===== config.mk =====
export PLATFORM = ihp-sg13g2
export DESIGN_NAME = alu_seq_flat
export DESIGN_NICKNAME = d
export VERILOG_FILES = /design/src/rtl/alu_seq_if.sv /design/src/rtl/alu_seq.sv /design/src/flat_wrapper.sv
export SDC_FILE = /design/constraint.sdc
export NUM_CORES = 1
export LEC_CHECK = 0
export ABC_AREA = 1
export BUFFER_PORTS_ARGS = -buffer_cell sg13g2_buf_4
export CAP_MARGIN = 20
export CORE_ASPECT_RATIO = 0.7
export CORE_UTILIZATION = 40
export DETAILED_ROUTE_END_ITERATION = 7
export PLACE_DENSITY = 0.65
export SLEW_MARGIN = 20
export SYNTH_ARGS = -nofsm -noshare
export SYNTH_HDL_FRONTEND = slang
export SYNTH_SLANG_ARGS = --single-unit

===== constraint.sdc =====
create_clock -name Clock -period 3.2 [get_ports Clock]
set_clock_uncertainty 0.15 [all_clocks]
set_input_delay 0.96 -clock Clock [delete_from_list [all_inputs] [get_ports Clock]]
set_output_delay 0.96 -clock Clock [all_outputs]
set_load 0.03 [all_outputs]

===== src/rtl/alu_seq_if.sv =====
// Instruction/result handshake bundle for the sequential ALU.
// The master issues instructions; the ALU slave returns results.
interface alu_seq_if #(
    parameter int W = 8
);
    logic         iValid;
    logic         oReady;
    logic [3:0]   iOp;
    logic         iDest;
    logic [W-1:0] iA;
    logic [W-1:0] iB;
    logic         oValid;
    logic [W-1:0] oData;
    logic [W-1:0] oDataHi;
    logic         oWriteA;
    logic         oWriteB;
    logic         oRamEnableWrite;
    logic         oCa;
    logic         oCb;
    logic         oZero;

    modport master (
        output iValid, iOp, iDest, iA, iB,
        input  oReady, oValid, oData, oDataHi,
        input  oWriteA, oWriteB, oRamEnableWrite,
        input  oCa, oCb, oZero
    );

    modport slave (
        input  iValid, iOp, iDest, iA, iB,
        output oReady, oValid, oData, oDataHi,
        output oWriteA, oWriteB, oRamEnableWrite,
        output oCa, oCb, oZero
    );
endinterface


===== src/rtl/alu_seq.sv =====
// Registered ALU with per-accumulator carry flags and a
// shift-add multiplier producing a 2W-bit product.
module alu_seq #(
    parameter int W     = 8,
    parameter int CNT_W = 6
) (
    input logic  Clock,
    input logic  Reset,
    alu_seq_if.slave bus
);
    localparam logic [3:0] opAdd = 4'd0;
    localparam logic [3:0] opAdc = 4'd1;
    localparam logic [3:0] opSub = 4'd2;
    localparam logic [3:0] opSbc = 4'd3;
    localparam logic [3:0] opAnd = 4'd4;
    localparam logic [3:0] opOr  = 4'd5;
    localparam logic [3:0] opXor = 4'd6;
    localparam logic [3:0] opAsl = 4'd7;
    localparam logic [3:0] opLsr = 4'd8;
    localparam logic [3:0] opRol = 4'd9;
    localparam logic [3:0] opCmp = 4'd10;
    localparam logic [3:0] opSta = 4'd11;
    localparam logic [3:0] opMul = 4'd12;

    typedef enum logic [1:0] {
        stIdle,
        stMul,
        stDone
    } state_t;

    state_t         state;
    logic           ca;
    logic           cb;
    logic [2*W-1:0] acc;
    logic [2*W-1:0] mcand;
    logic [W-1:0]   mplier;
    logic [CNT_W-1:0] cnt;
    logic           mulDest;

    logic           ready;
    logic           valid;
    logic [W-1:0]   data;
    logic [W-1:0]   dataHi;
    logic           writeA;
    logic           writeB;
    logic           ramWrite;
    logic           zero;

    logic [W-1:0]   p;
    logic [W-1:0]   q;
    logic           cIn;
    logic [W:0]     ext;
    logic [W-1:0]   res;
    logic           cOut;
    logic           regWrite;
    logic           ramOp;

    assign p   = bus.iDest ? bus.iB : bus.iA;
    assign q   = bus.iDest ? bus.iA : bus.iB;
    assign cIn = bus.iDest ? cb : ca;

    // Single-cycle datapath, evaluated on the acceptance cycle.
    always_comb begin
        ext      = '0;
        res      = '0;
        cOut     = cIn;
        regWrite = 1'b0;
        ramOp    = 1'b0;
        unique case (bus.iOp)
            opAdd: begin
                ext      = {1'b0, p} + {1'b0, q};
                res      = ext[W-1:0];
                cOut     = ext[W];
                regWrite = 1'b1;
            end
            opAdc: begin
                ext      = {1'b0, p} + {1'b0, q}
                         + {{W{1'b0}}, cIn};
                res      = ext[W-1:0];
                cOut     = ext[W];
                regWrite = 1'b1;
            end
            opSub, opCmp: begin
                ext      = {1'b0, p} - {1'b0, q};
                res      = ext[W-1:0];
                cOut     = ext[W];
                regWrite = (bus.iOp == opSub);
            end
            opSbc: begin
                ext      = {1'b0, p} - {1'b0, q}
                         - {{W{1'b0}}, cIn};
                res      = ext[W-1:0];
                cOut     = ext[W];
                regWrite = 1'b1;
            end
            opAnd: begin
                res      = p & q;
                regWrite = 1'b1;
            end
            opOr: begin
                res      = p | q;
                regWrite = 1'b1;
            end
            opXor: begin
                res      = p ^ q;
                regWrite = 1'b1;
            end
            opAsl: begin
                res      = {p[W-2:0], 1'b0};
                cOut     = p[W-1];
                regWrite = 1'b1;
            end
            opLsr: begin
                res      = {1'b0, p[W-1:1]};
                cOut     = p[0];
                regWrite = 1'b1;
            end
            opRol: begin
                res      = {p[W-2:0], cIn};
                cOut     = p[W-1];
                regWrite = 1'b1;
            end
            opSta: begin
                res   = p;
                ramOp = 1'b1;
            end
            opMul: begin
                regWrite = 1'b1;
            end
            default: begin
                res = '0;
            end
        endcase
    end

    always_ff @(posedge Clock or negedge Reset) begin
        if (!Reset) begin
            state    <= stIdle;
            ca       <= 1'b0;
            cb       <= 1'b0;
            acc      <= '0;
            mcand    <= '0;
            mplier   <= '0;
            cnt      <= '0;
            mulDest  <= 1'b0;
            ready    <= 1'b1;
            valid    <= 1'b0;
            data     <= '0;
            dataHi   <= '0;
            writeA   <= 1'b0;
            writeB   <= 1'b0;
            ramWrite <= 1'b0;
            zero     <= 1'b0;
        end else begin
            valid    <= 1'b0;
            writeA   <= 1'b0;
            writeB   <= 1'b0;
            ramWrite <= 1'b0;
            unique case (state)
                stIdle, stDone: begin
                    ready <= 1'b1;
                    state <= stIdle;
                    if (bus.iValid && bus.iOp == opMul) begin
                        state   <= stMul;
                        ready   <= 1'b0;
                        acc     <= '0;
                        mcand   <= {{W{1'b0}}, p};
                        mplier  <= q;
                        cnt     <= '0;
                        mulDest <= bus.iDest;
                    end else if (bus.iValid) begin
                        valid    <= 1'b1;
                        data     <= res;
                        dataHi   <= '0;
                        zero     <= (res == '0);
                        writeA   <= regWrite & ~bus.iDest;
                        writeB   <= regWrite & bus.iDest;
                        ramWrite <= ramOp;
                        if (bus.iDest) cb <= cOut;
                        else           ca <= cOut;
                    end
                end
                stMul: begin
                    if (cnt == CNT_W'(W)) begin
                        state  <= stDone;
                        ready  <= 1'b1;
                        valid  <= 1'b1;
                        data   <= acc[W-1:0];
                        dataHi <= acc[2*W-1:W];
                        zero   <= (acc[W-1:0] == '0);
                        writeA <= ~mulDest;
                        writeB <= mulDest;
                        if (mulDest) cb <= |acc[2*W-1:W];
                        else         ca <= |acc[2*W-1:W];
                    end else begin
                        if (mplier[0]) acc <= acc + mcand;
                        mcand  <= mcand << 1;
                        mplier <= mplier >> 1;
                        cnt    <= cnt + CNT_W'(1);
                    end
                end
                default: begin
                    state <= stIdle;
                    ready <= 1'b1;
                end
            endcase
        end
    end

    assign bus.oReady         = ready;
    assign bus.oValid         = valid;
    assign bus.oData          = data;
    assign bus.oDataHi        = dataHi;
    assign bus.oWriteA        = writeA;
    assign bus.oWriteB        = writeB;
    assign bus.oRamEnableWrite = ramWrite;
    assign bus.oCa            = ca;
    assign bus.oCb            = cb;
    assign bus.oZero          = zero;
endmodule


===== src/flat_wrapper.sv =====
// flat-port wrapper written by rule: the top's interface ports become plain ports
module alu_seq_flat 
#(
    parameter int W     = 8,
    parameter int CNT_W = 6
)
  (Clock, Reset, bus_iValid, bus_iOp, bus_iDest, bus_iA, bus_iB, bus_oReady, bus_oValid, bus_oData, bus_oDataHi, bus_oWriteA, bus_oWriteB, bus_oRamEnableWrite, bus_oCa, bus_oCb, bus_oZero);
  alu_seq_if #(.W(W)) bus_i ();
  input logic Clock;
  input logic Reset;
  input wire logic [$bits(bus_i.iValid)-1:0] bus_iValid;
  input wire logic [$bits(bus_i.iOp)-1:0] bus_iOp;
  input wire logic [$bits(bus_i.iDest)-1:0] bus_iDest;
  input wire logic [$bits(bus_i.iA)-1:0] bus_iA;
  input wire logic [$bits(bus_i.iB)-1:0] bus_iB;
  output wire logic [$bits(bus_i.oReady)-1:0] bus_oReady;
  output wire logic [$bits(bus_i.oValid)-1:0] bus_oValid;
  output wire logic [$bits(bus_i.oData)-1:0] bus_oData;
  output wire logic [$bits(bus_i.oDataHi)-1:0] bus_oDataHi;
  output wire logic [$bits(bus_i.oWriteA)-1:0] bus_oWriteA;
  output wire logic [$bits(bus_i.oWriteB)-1:0] bus_oWriteB;
  output wire logic [$bits(bus_i.oRamEnableWrite)-1:0] bus_oRamEnableWrite;
  output wire logic [$bits(bus_i.oCa)-1:0] bus_oCa;
  output wire logic [$bits(bus_i.oCb)-1:0] bus_oCb;
  output wire logic [$bits(bus_i.oZero)-1:0] bus_oZero;
  assign bus_i.iValid = bus_iValid;
  assign bus_i.iOp = bus_iOp;
  assign bus_i.iDest = bus_iDest;
  assign bus_i.iA = bus_iA;
  assign bus_i.iB = bus_iB;
  assign bus_oReady = bus_i.oReady;
  assign bus_oValid = bus_i.oValid;
  assign bus_oData = bus_i.oData;
  assign bus_oDataHi = bus_i.oDataHi;
  assign bus_oWriteA = bus_i.oWriteA;
  assign bus_oWriteB = bus_i.oWriteB;
  assign bus_oRamEnableWrite = bus_i.oRamEnableWrite;
  assign bus_oCa = bus_i.oCa;
  assign bus_oCb = bus_i.oCb;
  assign bus_oZero = bus_i.oZero;
  alu_seq #(.W(W), .CNT_W(CNT_W)) u_core (.Clock(Clock), .Reset(Reset), .bus(bus_i));
endmodule

==> results of run 1 <==
-- synth_stat cells --
master / instances
nand3b_1: 8
buf_8: 1
a22oi_1: 14
nand2b_1: 12
a221oi_1: 10
mux2_1: 1
buf_4: 4
nor2_2: 2
nor3_1: 13
and2_2: 1
nand2_1: 181
xnor2_1: 19
buf_2: 5
and2_1: 2
nand4_1: 7
or2_1: 1
nand2_2: 30
nor4_1: 5
and3_1: 1
a21oi_1: 38
dfrbpq_1: 73
nor2b_2: 6
o21ai_1: 83
buf_16: 2
buf_1: 10
nand2b_2: 2
inv_2: 3
nor2_1: 68
inv_1: 114
nand3_1: 38
a21o_1: 3
nor2b_1: 17
xor2_1: 5
-- worst paths after layout --
kind	startpoint	endpoint	slack, ns	cells past startpoint
setup / recovery	bus_iDest	u_core.bus.oZero	0.37	18
hold / removal	u_core.cnt[2]	u_core.cnt[2]	0.14	2
setup reg to reg	u_core.state[0]	u_core.bus.oData[7]	0.97	13
hold reg to reg	u_core.cnt[2]	u_core.cnt[2]	0.14	2
max in group asynchronous	Reset	u_core.bus.oData[4]	1.54	4
min in group asynchronous	Reset	u_core.acc[14]	0.71	1
-- tightest hold or removal path: cells and delay by family (launching register included) --
kind            cells  cell delay [ns]
simple gates        1             0.04
flops               1             0.17
compound gates      1             0.04
-- sequential cells by signal, summed over array words and instances, names as in the netlist --
register / cells
u_core.mulDest: 1
u_core.bus.oValid: 1
u_core.bus.oZero: 1
u_core.bus.oWriteA: 1
u_core.cnt: 6
u_core.bus.oDataHi: 8
u_core.bus.oData: 8
u_core.mcand: 16
u_core.bus.oReady: 1
u_core.acc: 16
u_core.mplier: 8
u_core.bus.oRamEnableWrite: 1
u_core.bus.oCb: 1
u_core.bus.oWriteB: 1
u_core.bus.oCa: 1
u_core.state: 2
-- power groups by stage --
stage / clock network, mW / registers, mW / logic (mW)
final: 1.07 / 1.87 / 1.47
after global routing: 1.12 / 1.90 / 1.67
after CTS: 1.08 / 1.87 / 1.48
after detailed placement: 0 / 1.88 / 1.46
after global placement: 0 / 1.88 / 1.46
after floorplan: 0 / 1.91 / 0.996
-- logic make-up (layout without fill, tap and decap cells) --
logic type             count (synthesis)  count (layout)
AND/OR/NAND/NOR                      394             394
flip-flops                            73              73
multiplexers                           1               1
XOR/XNOR                              24              24
buffers and inverters                139             232
AO/OA/AOI/OAI                        148             148
-- metal layers --
| metal | up-vias | wire length (µm) | global-route usage (%) | share of wire (%) |
|---|---|---|---|---|
| Metal1 | 2748 | - | - | - |
| Metal2 | 2351 | 9400 | 16.7 | 46 |
| Metal3 | 45 | 11000 | 15.2 | 53 |
| Metal4 | 0 | 192 | 0 | 0.93 |
| Metal5 | - | 0 | 0 | 0 |
-- area by class of cell --
cell class / count / area, µm²
clock inverters: 7 / 38.1
clock buffers: 17 / 749
multi-input cells: 567 / 5070
flip-flops and latches: 73 / 3580
fillers: 1412 / 11900
inverters: 117 / 642
repair buffers: 91 / 1010
-- through the flow --
stage / setup WS (ns) / std cells / hold slack (ns) / util, %
final: 0.373 / 872 / 0.137 / 48.2
after global routing: 0.145 / 872 / 0.152 / 48.2
after CTS: 0.430 / 872 / 0.139 / 48.2
after detailed placement: 0.122 / 848 / 0.132 / 44.8
after global placement: 0.178 / 848 / 0.128 / 44.8
after floorplan: 0.637 / 779 / 0.112 / -
==> results.json, run 1 <==
{
  "status": "complete, but fails checks",
  "violations": "fanout limit",
  "p_leak_nw": 801,
  "synth_area_leaders": "dfrbpq_1 37%, nand2_1 14%, o21ai_1 7.9%, inv_1 6.5%, nor2_1 5.2%",
  "diodes": 0,
  "syn_to_final_growth_pct": 15.7,
  "htree_num_levels": 4,
  "crit_chain": "buf_4 -> buf_1 -> buf_1 -> buf_1 -> inv_1 -> a21oi_1 -> inv_1 -> a22oi_1 -> nand4_1 -> a21oi_1 -> o21ai_1 -> nor2_1 -> nand2_1 -> nor2_1 -> nand3_1 -> nor2_1 -> nand3_1 -> a21oi_1",
  "pwr-share-comb_pct": 33.4,
  "via_count": 5144,
  "critPathKind": "in -> reg",
  "clkSinkCount": 73,
  "post_drt_wl_per_cell_um": 23.6,
  "drv_fanout": 1,
  "totalWireLength_mm": 20.6,
  "synth_seq_cells": 73,
  "n_tap_cell": 0,
  "grt_max_degree": 17,
  "gr-total-overflow": 0,
  "dp_hpwl_mm": 16.8,
  "slew_violations": 0,
  "synth-simple-area-share_pct": 34.1,
  "period_minus_slack_ns": 2.83,
  "clockRootBuffer": "buf_8",
  "arrival_ns": 2.85,
  "mostFrequentLayoutCell": "nand2_1",
  "grt_use_total_pct": 7.95,
  "rsz0062_at_grt": "no",
  "critical_path.max_stage_delay_ns": 0.20,
  "initial_core_util_pct": 41.7,
  "p_sw_mw": 1.40,
  "rows": 33,
  "place_area_um2": 10300,
  "swShare_pct": 31.6,
  "synth.area.mux_share_pct": 0.189,
  "max_freq_mhz": 354,
  "cp_max_fo": 8,
  "seq_power_share_pct": 42.4,
  "mostFrequentLayoutCells": "181 x nand2_1, 121 x inv_1, 83 x o21ai_1",
  "maxCapViolations": 0,
  "internal_power_mw": 3.01,
  "clkTransAtPathRegs_ns": 0.03,
  "relSlewSlack_pct": 82.1,
  "crit_slowest_cell": "buf_1",
  "drive_gt1_share_pct": 12.6,
  "die_w_um": 220,
  "clkPwrFrac_pct": 24.2,
  "seq_area_frac_synth_pct": 37.3,
  "synth-xor-area-share_pct": 3.64,
  "grt_pass1_vias": 5358,
  "hold_viol": 0,
  "syn_area_um2": 9580,
  "synth_top_area_share_pct": 37.3,
  "antenna_left": 0,
  "syn-num-nets": 803,
  "worstMarginPinSlew_ns": 0.448,
  "avgViaCountPerCell": 5.90,
  "ir_drop_uv": 9750,
  "grt_first_pass_wirelength_mm": 32.9,
  "synth_compound_area_share_pct": 15.0,
  "finalSetupViolCount": 0,
  "cts_tree": "done",
  "drtIter0Drc": 235,
  "nNetsFinal": 891,
  "gp_congestion": 0.512,
  "tns_ns": 0,
  "synth.avg_cell_area_um2": 12.3,
  "port_buffers": 47,
  "synth_cell_type_count": 33,
  "drtPass1Iterations": 4,
  "die-height_um": 164,
  "dieArea_um2": 36200,
  "yosysWarnings": 1,
  "startpoint_type": "primary input",
  "yosys.area.top_type": "dfrbpq_1",
  "synthCells": 779,
  "powerDensity_nw_per_um2": 398,
  "cts_buffers": 17,
  "synth_comb_area_leader": "simple AND/OR/NAND/NOR gates",
  "end_kind": "flop",
  "crit_buf_inv": 6,
  "hold_buffers": 0,
  "core_um2": 23000,
  "period_share_pct": 88.3,
  "io_pins": 48,
  "total_power_mw": 4.41,
  "cts_resized": 0,
  "crit_family": "buffers and inverters",
  "drc": 0,
  "hp-class": "reg -> reg",
  "clk_latency_ns": 0.30,
  "cts_setup_buffers": 0,
  "ctsLongestPathBuffers": 2,
  "stdcell_area_um2": 11100,
  "worst_ep_required_time_ns": 3.22,
  "grt_antenna_before_repair": 0
}
Note: power is estimated with default switching activity, not from simulation.
==> run 2, diff against run 1 <==
--- a/config.mk
+++ b/config.mk
@@ -6,13 +6,14 @@
 export NUM_CORES = 1
 export LEC_CHECK = 0
 export ABC_AREA = 1
-export BUFFER_PORTS_ARGS = -buffer_cell sg13g2_buf_4
 export CAP_MARGIN = 20
 export CORE_ASPECT_RATIO = 0.7
 export CORE_UTILIZATION = 40
 export DETAILED_ROUTE_END_ITERATION = 7
-export PLACE_DENSITY = 0.65
+export DONT_BUFFER_PORTS = 1
+export PLACE_DENSITY = 0.62
 export SLEW_MARGIN = 20
 export SYNTH_ARGS = -nofsm -noshare
 export SYNTH_HDL_FRONTEND = slang
 export SYNTH_SLANG_ARGS = --single-unit
+export TNS_END_PERCENT = 10
==> results.json, run 2 (synthesis results as in run 1) <==
{
  "max_freq_mhz": 390,
  "dieArea_um2": 36200,
  "mostFrequentLayoutCell": "nand2_1",
  "ctsLongestPathBuffers": 2,
  "stdcell_area_um2": 10200,
  "hold_depth": 2,
  "finalSetupViolCount": 0,
  "cts_tree": "done",
  "worst_ep_required_time_ns": 3.22,
  "antenna_left": 0,
  "grt_first_pass_wirelength_mm": 33.4,
  "grt_use_total_pct": 8.10,
  "port_buffers": 0,
  "rr_worst_depth": 20,
  "reg2reg_from": "u_core.mcand[0]",
  "period_share_pct": 80.2,
  "cts_setup_buffers": 0,
  "tns_ns": 0,
  "busiest_layer": "Metal2",
  "gr-total-overflow": 0,
  "totalWireLength_mm": 20.8,
  "end_kind": "flop",
  "mostFrequentLayoutCells": "181 x nand2_1, 121 x inv_1, 83 x o21ai_1",
  "cp_max_fo": 6,
  "clkTransAtPathRegs_ns": 0.03,
  "place_area_um2": 9460,
  "arrival_ns": 2.59,
  "core_um2": 23000,
  "gp_congestion": 0.498,
  "violations": "fanout limit",
  "grt_pass1_vias": 5204,
  "rows": 33,
  "r2r-end": "u_core.acc[14]",
  "hp-class": "reg -> reg",
  "holdPathEnd": "u_core.cnt[2]",
  "diodes": 0,
  "startpoint_type": "primary input",
  "drc": 0,
  "cts_buffers": 17,
  "grtUsagemetal4_pct": 0.0250,
  "critPathKind": "in -> reg",
  "post_drt_wl_per_cell_um": 25.8,
  "htree_num_levels": 4,
  "drtIter0Drc": 410,
  "slew_violations": 0,
  "hold_viol": 0,
  "clk_latency_ns": 0.29,
  "cts_resized": 0,
  "worstMarginPinSlew_ns": 0.568,
  "drive_gt1_share_pct": 7.58,
  "clockRootBuffer": "buf_8",
  "syn_to_final_growth_pct": 7.01,
  "status": "complete, but fails checks",
  "ir_drop_uv": 10500,
  "use_metal2_pct": 18.4,
  "p_leak_nw": 840,
  "die_w_um": 220,
  "hp-start": "u_core.cnt[2]",
  "grt_max_degree": 74,
  "reg2reg_slack_ns": 1.12,
  "relSlewSlack_pct": 77.3,
  "period_minus_slack_ns": 2.57,
  "n_tap_cell": 0,
  "hold_buffers": 0,
  "fillCellCount": 1453,
  "via_count": 5054,
  "rsz0062_at_grt": "no",
  "whs_ns": 0.132,
  "grt_antenna_before_repair": 0,
  "nNetsFinal": 824,
  "initial_core_util_pct": 41.7,
  "gr-usage-metal3_pct": 14.4,
  "die-height_um": 164,
  "powerDensity_nw_per_um2": 419,
  "maxCapViolations": 0,
  "io_pins": 48,
  "drtPass1Iterations": 4,
  "clkSinkCount": 73,
  "top_regs": "u_core.acc (16), u_core.mcand (16)",
  "drv_fanout": 1,
  "dp_hpwl_mm": 16.6,
  "avgViaCountPerCell": 6.28
}
[run 2: cell count changes in the layout (fill, tap and decap cells not counted), sizes merged]
cell,delta
buf,-67
[run 2: final cells by class]
| cell class | count | area (µm²) | area share, % |
|---|---|---|---|
| Clock buffer | 17 | 749 | 7.31 |
| Clock inverter | 7 | 38.1 | 0.372 |
| Inverter | 117 | 642 | 6.27 |
| Multi-Input combinational cell | 567 | 5070 | 49.5 |
| Sequential cell | 73 | 3580 | 34.9 |
| Timing Repair Buffer | 24 | 174 | 1.70 |
[run 2: worst max path at each step]
stage | startpoint | endpoint | slack, ns | depth (start not counted)
after CTS | bus_iOp[2] | u_core.bus.oZero | 0.69 | 16
after global placement | bus_iOp[2] | u_core.bus.oZero | 0.39 | 16
after global routing | bus_iOp[2] | u_core.bus.oZero | 0.44 | 16
final | bus_iOp[2] | u_core.bus.oZero | 0.63 | 16
after floorplan | bus_iDest | u_core.bus.oData[7] | 0.64 | 18
after detailed placement | bus_iOp[2] | u_core.bus.oZero | 0.37 | 16
[run 2: worst max-delay path: stages]
cell and delay (ns):
inv_1 0.07, nor2_1 0.08, inv_1 0.06, nor2_1 0.11, inv_1 0.15, nor2_1 0.07
nor3_1 0.12, nand4_1 0.22, nor2_1 0.11, nor2b_1 0.12, nand3_1 0.12, nor2_1 0.08
nand3_1 0.09, nor2_1 0.07, nand3_1 0.08, a21oi_1 0.07
[run 2: stage by stage]
| step | total power, mW | setup WS, ns | instances | util [%] |
|---|---|---|---|---|
| 2_1_floorplan | 2.90 | 0.637 | 779 | - |
| 3_3_place_gp | 3.18 | 0.392 | 781 | 41.2 |
| 5_1_grt | 4.56 | 0.442 | 805 | 44.6 |
| 6_report | 4.29 | 0.633 | 805 | 44.6 |
| 4_1_cts | 4.30 | 0.691 | 805 | 44.6 |
| 3_5_place_dp | 3.22 | 0.375 | 781 | 41.2 |
[run 2: per-layer routing]
layer | up-vias | wire length (µm)
Metal1 | 2613 | -
Metal2 | 2316 | 9810
Metal3 | 125 | 10400
Metal4 | 0 | 553
Metal5 | - | 0
[run 2: power by group]
part / total, mW / internal [mW] / switching [mW]
registers: 1.96 / 1.72 / 0.237
clock network: 1.07 / 0.753 / 0.312
logic: 1.27 / 0.448 / 0.822
total: 4.29 / 2.92 / 1.37
==> run 3, diff against run 2 <==
--- a/config.mk
+++ b/config.mk
@@ -11,7 +11,7 @@
 export CORE_UTILIZATION = 40
 export DETAILED_ROUTE_END_ITERATION = 7
 export DONT_BUFFER_PORTS = 1
-export PLACE_DENSITY = 0.62
+export PLACE_DENSITY = 0.64
 export SLEW_MARGIN = 20
 export SYNTH_ARGS = -nofsm -noshare
 export SYNTH_HDL_FRONTEND = slang
==> constraint.sdc (replaced) <==
create_clock -name Clock -period 2.2 [get_ports Clock]
set_clock_uncertainty 0.15 [all_clocks]
set_input_delay 0.66 -clock Clock [delete_from_list [all_inputs] [get_ports Clock]]
set_output_delay 0.66 -clock Clock [all_outputs]
set_load 0.03 [all_outputs]
==> results.json, run 3 (synthesis results as in run 1) <==
{
  "die_w_um": 220,
  "finalSetupViolCount": 0,
  "cts_buffers": 17,
  "grt_first_pass_wirelength_mm": 34.4,
  "core_um2": 23000,
  "via_count": 5282,
  "crit_slowest_cell": "xnor2_1",
  "worstMarginPinSlew_ns": 0.430,
  "drive_gt1_share_pct": 10.6,
  "seq_power_share_pct": 43.8,
  "mostFrequentLayoutCell": "nand2_1",
  "syn_to_final_growth_pct": 17.5,
  "die-height_um": 164,
  "p_sw_mw": 2.05,
  "period_minus_slack_ns": 2.15,
  "htree_num_levels": 4,
  "maxCapViolations": 0,
  "p_leak_nw": 784,
  "crit_chain": "inv_1 -> o21ai_1 -> nand2_2 -> nand2_1 -> nand2_2 -> nand2_2 -> nand2_2 -> nand2_1 -> nand2_2 -> nand2_2 -> nand2_2 -> xnor2_1 -> inv_2 -> nand2_2 -> nand2b_2 -> buf_2 -> nand2_1 -> nand2_2 -> nand2_2 -> nor2_2 -> nand3_1 -> a21oi_1",
  "dieArea_um2": 36200,
  "n_tap_cell": 0,
  "mostFrequentLayoutCells": "174 x nand2_1, 125 x buf_1, 120 x inv_1",
  "hp-class": "reg -> reg",
  "grt_max_degree": 74,
  "setup_ws_ns": 0.0459,
  "end_kind": "flop",
  "nNetsFinal": 942,
  "swShare_pct": 31.8,
  "pre_cts_slack_ns": -0.250,
  "drtIter0Drc": 227,
  "violations": "fanout limit",
  "hold_depth": 2,
  "ctsLongestPathBuffers": 2,
  "cp_max_fo": 4,
  "rr_worst_depth": 20,
  "cp_common_cell": "nand2_2",
  "clockRootBuffer": "buf_8",
  "rows": 33,
  "grt_antenna_before_repair": 0,
  "final_util_pct": 49.0,
  "grt_use_total_pct": 8.23,
  "io_pins": 48,
  "drv_fanout": 1,
  "status": "complete, but fails checks",
  "fillCellCount": 1420,
  "path_depth": 22,
  "cts_tree": "done",
  "pwr-share-comb_pct": 31.8,
  "max_freq_mhz": 464,
  "gr-total-overflow": 0,
  "relSlewSlack_pct": 82.9,
  "startpoint_type": "primary input",
  "period_share_pct": 97.9,
  "top_regs": "u_core.acc (16), u_core.mcand (16)",
  "ir_drop_uv": 11300,
  "gp_congestion": 0.468,
  "powerDensity_nw_per_um2": 573,
  "avgViaCountPerCell": 5.72,
  "post_drt_wl_per_cell_um": 23.3,
  "hold_viol": 0,
  "critical_path.max_stage_delay_ns": 0.15,
  "drtPass1Iterations": 5,
  "crit_buf_inv": 3,
  "worst_ep_required_time_ns": 2.22,
  "clk_latency_ns": 0.30,
  "port_buffers": 0,
  "internal_power_mw": 4.40,
  "dp_hpwl_mm": 17.1,
  "totalWireLength_mm": 21.5,
  "grt_pass1_vias": 5436,
  "total_power_mw": 6.44,
  "clkSinkCount": 73,
  "arrival_ns": 2.17,
  "clkTransAtPathRegs_ns": 0.03,
  "antenna_left": 0,
  "drc": 0,
  "slew_violations": 0,
  "initial_core_util_pct": 41.7,
  "clkPwrFrac_pct": 24.4,
  "diodes": 0,
  "rsz0062_at_grt": "yes",
  "critPathKind": "in -> reg",
  "crit_family": "simple AND/OR/NAND/NOR gates"
}
run 3: per-stage QoR:
step                setup TNS, ns  hold slack [ns]  instance area [µm²]  instances
floorplan                 -0.0985            0.112                 9590        779
global placement            -1.04            0.135                10300        888
detailed placement          -1.25            0.130                10300        888
CTS                             0            0.138                11100        912
global route               -0.297            0.160                11300        923
finish                          0            0.138                11300        923
run 3: worst paths after layout:
kind                            startpoint                     to  slack [ns]
hold reg to reg              u_core.cnt[2]          u_core.cnt[2]        0.14
hold / removal               u_core.cnt[2]          u_core.cnt[2]        0.14
max in group asynchronous            Reset    u_core.bus.oData[5]        1.53
setup / recovery                 bus_iB[0]       u_core.bus.oZero        0.05
min in group asynchronous            Reset  u_core.bus.oDataHi[6]        0.32
setup reg to reg           u_core.mcand[0]         u_core.acc[14]        0.22
run 3: layer usage:
metal / track usage (%) / routed length, µm
Metal4: 0 / 315
Metal2: 17.8 / 10100
Metal3: 15.4 / 11100
Metal5: 0 / 0
run 3: layout make-up:
| type | count | area, µm² | area share [%] |
|---|---|---|---|
| clock inverter | 7 | 38.1 | 0.339 |
| sequential | 73 | 3580 | 31.8 |
| inverter | 117 | 644 | 5.72 |
| clock buffer | 17 | 749 | 6.66 |
| timing repair buffer | 142 | 1100 | 9.79 |
| multi-input combinational | 567 | 5140 | 45.7 |
run 3: power by group through the flow:
stage               logic [mW]  clock network [mW]  registers (mW)
floorplan                 1.45                   0            2.77
CTS                       2.00                1.59            2.83
detailed placement        1.99                   0            2.84
global placement          1.95                   0            2.84
global route              2.32                1.66            2.88
finish                    2.05                1.57            2.82
run 3: worst reg2reg max path, stage by stage (launching register included):
cell and delay [ns]:
dfrbpq_2 0.20, nand2_2 0.08, o21ai_1 0.17, nand2_2 0.08
nand2_1 0.07, nand2_2 0.08, nand2_1 0.06, nand2_2 0.05
nand2_1 0.05, nand3_1 0.11, nand2_2 0.06, nand3_1 0.11
nand2_1 0.07, nand3_1 0.11, nand2_2 0.06, nand3_1 0.10
nand2_1 0.07, nand2_1 0.05, nand2_1 0.04, nand3_1 0.07
nand2_1 0.05
run 3: what timing repair did:
item | CTS | global route
gates resized for setup | 0 | 19
setup endpoints to repair | 0 | 7
hold buffers | 0 | 0
setup buffers | 0 | 11
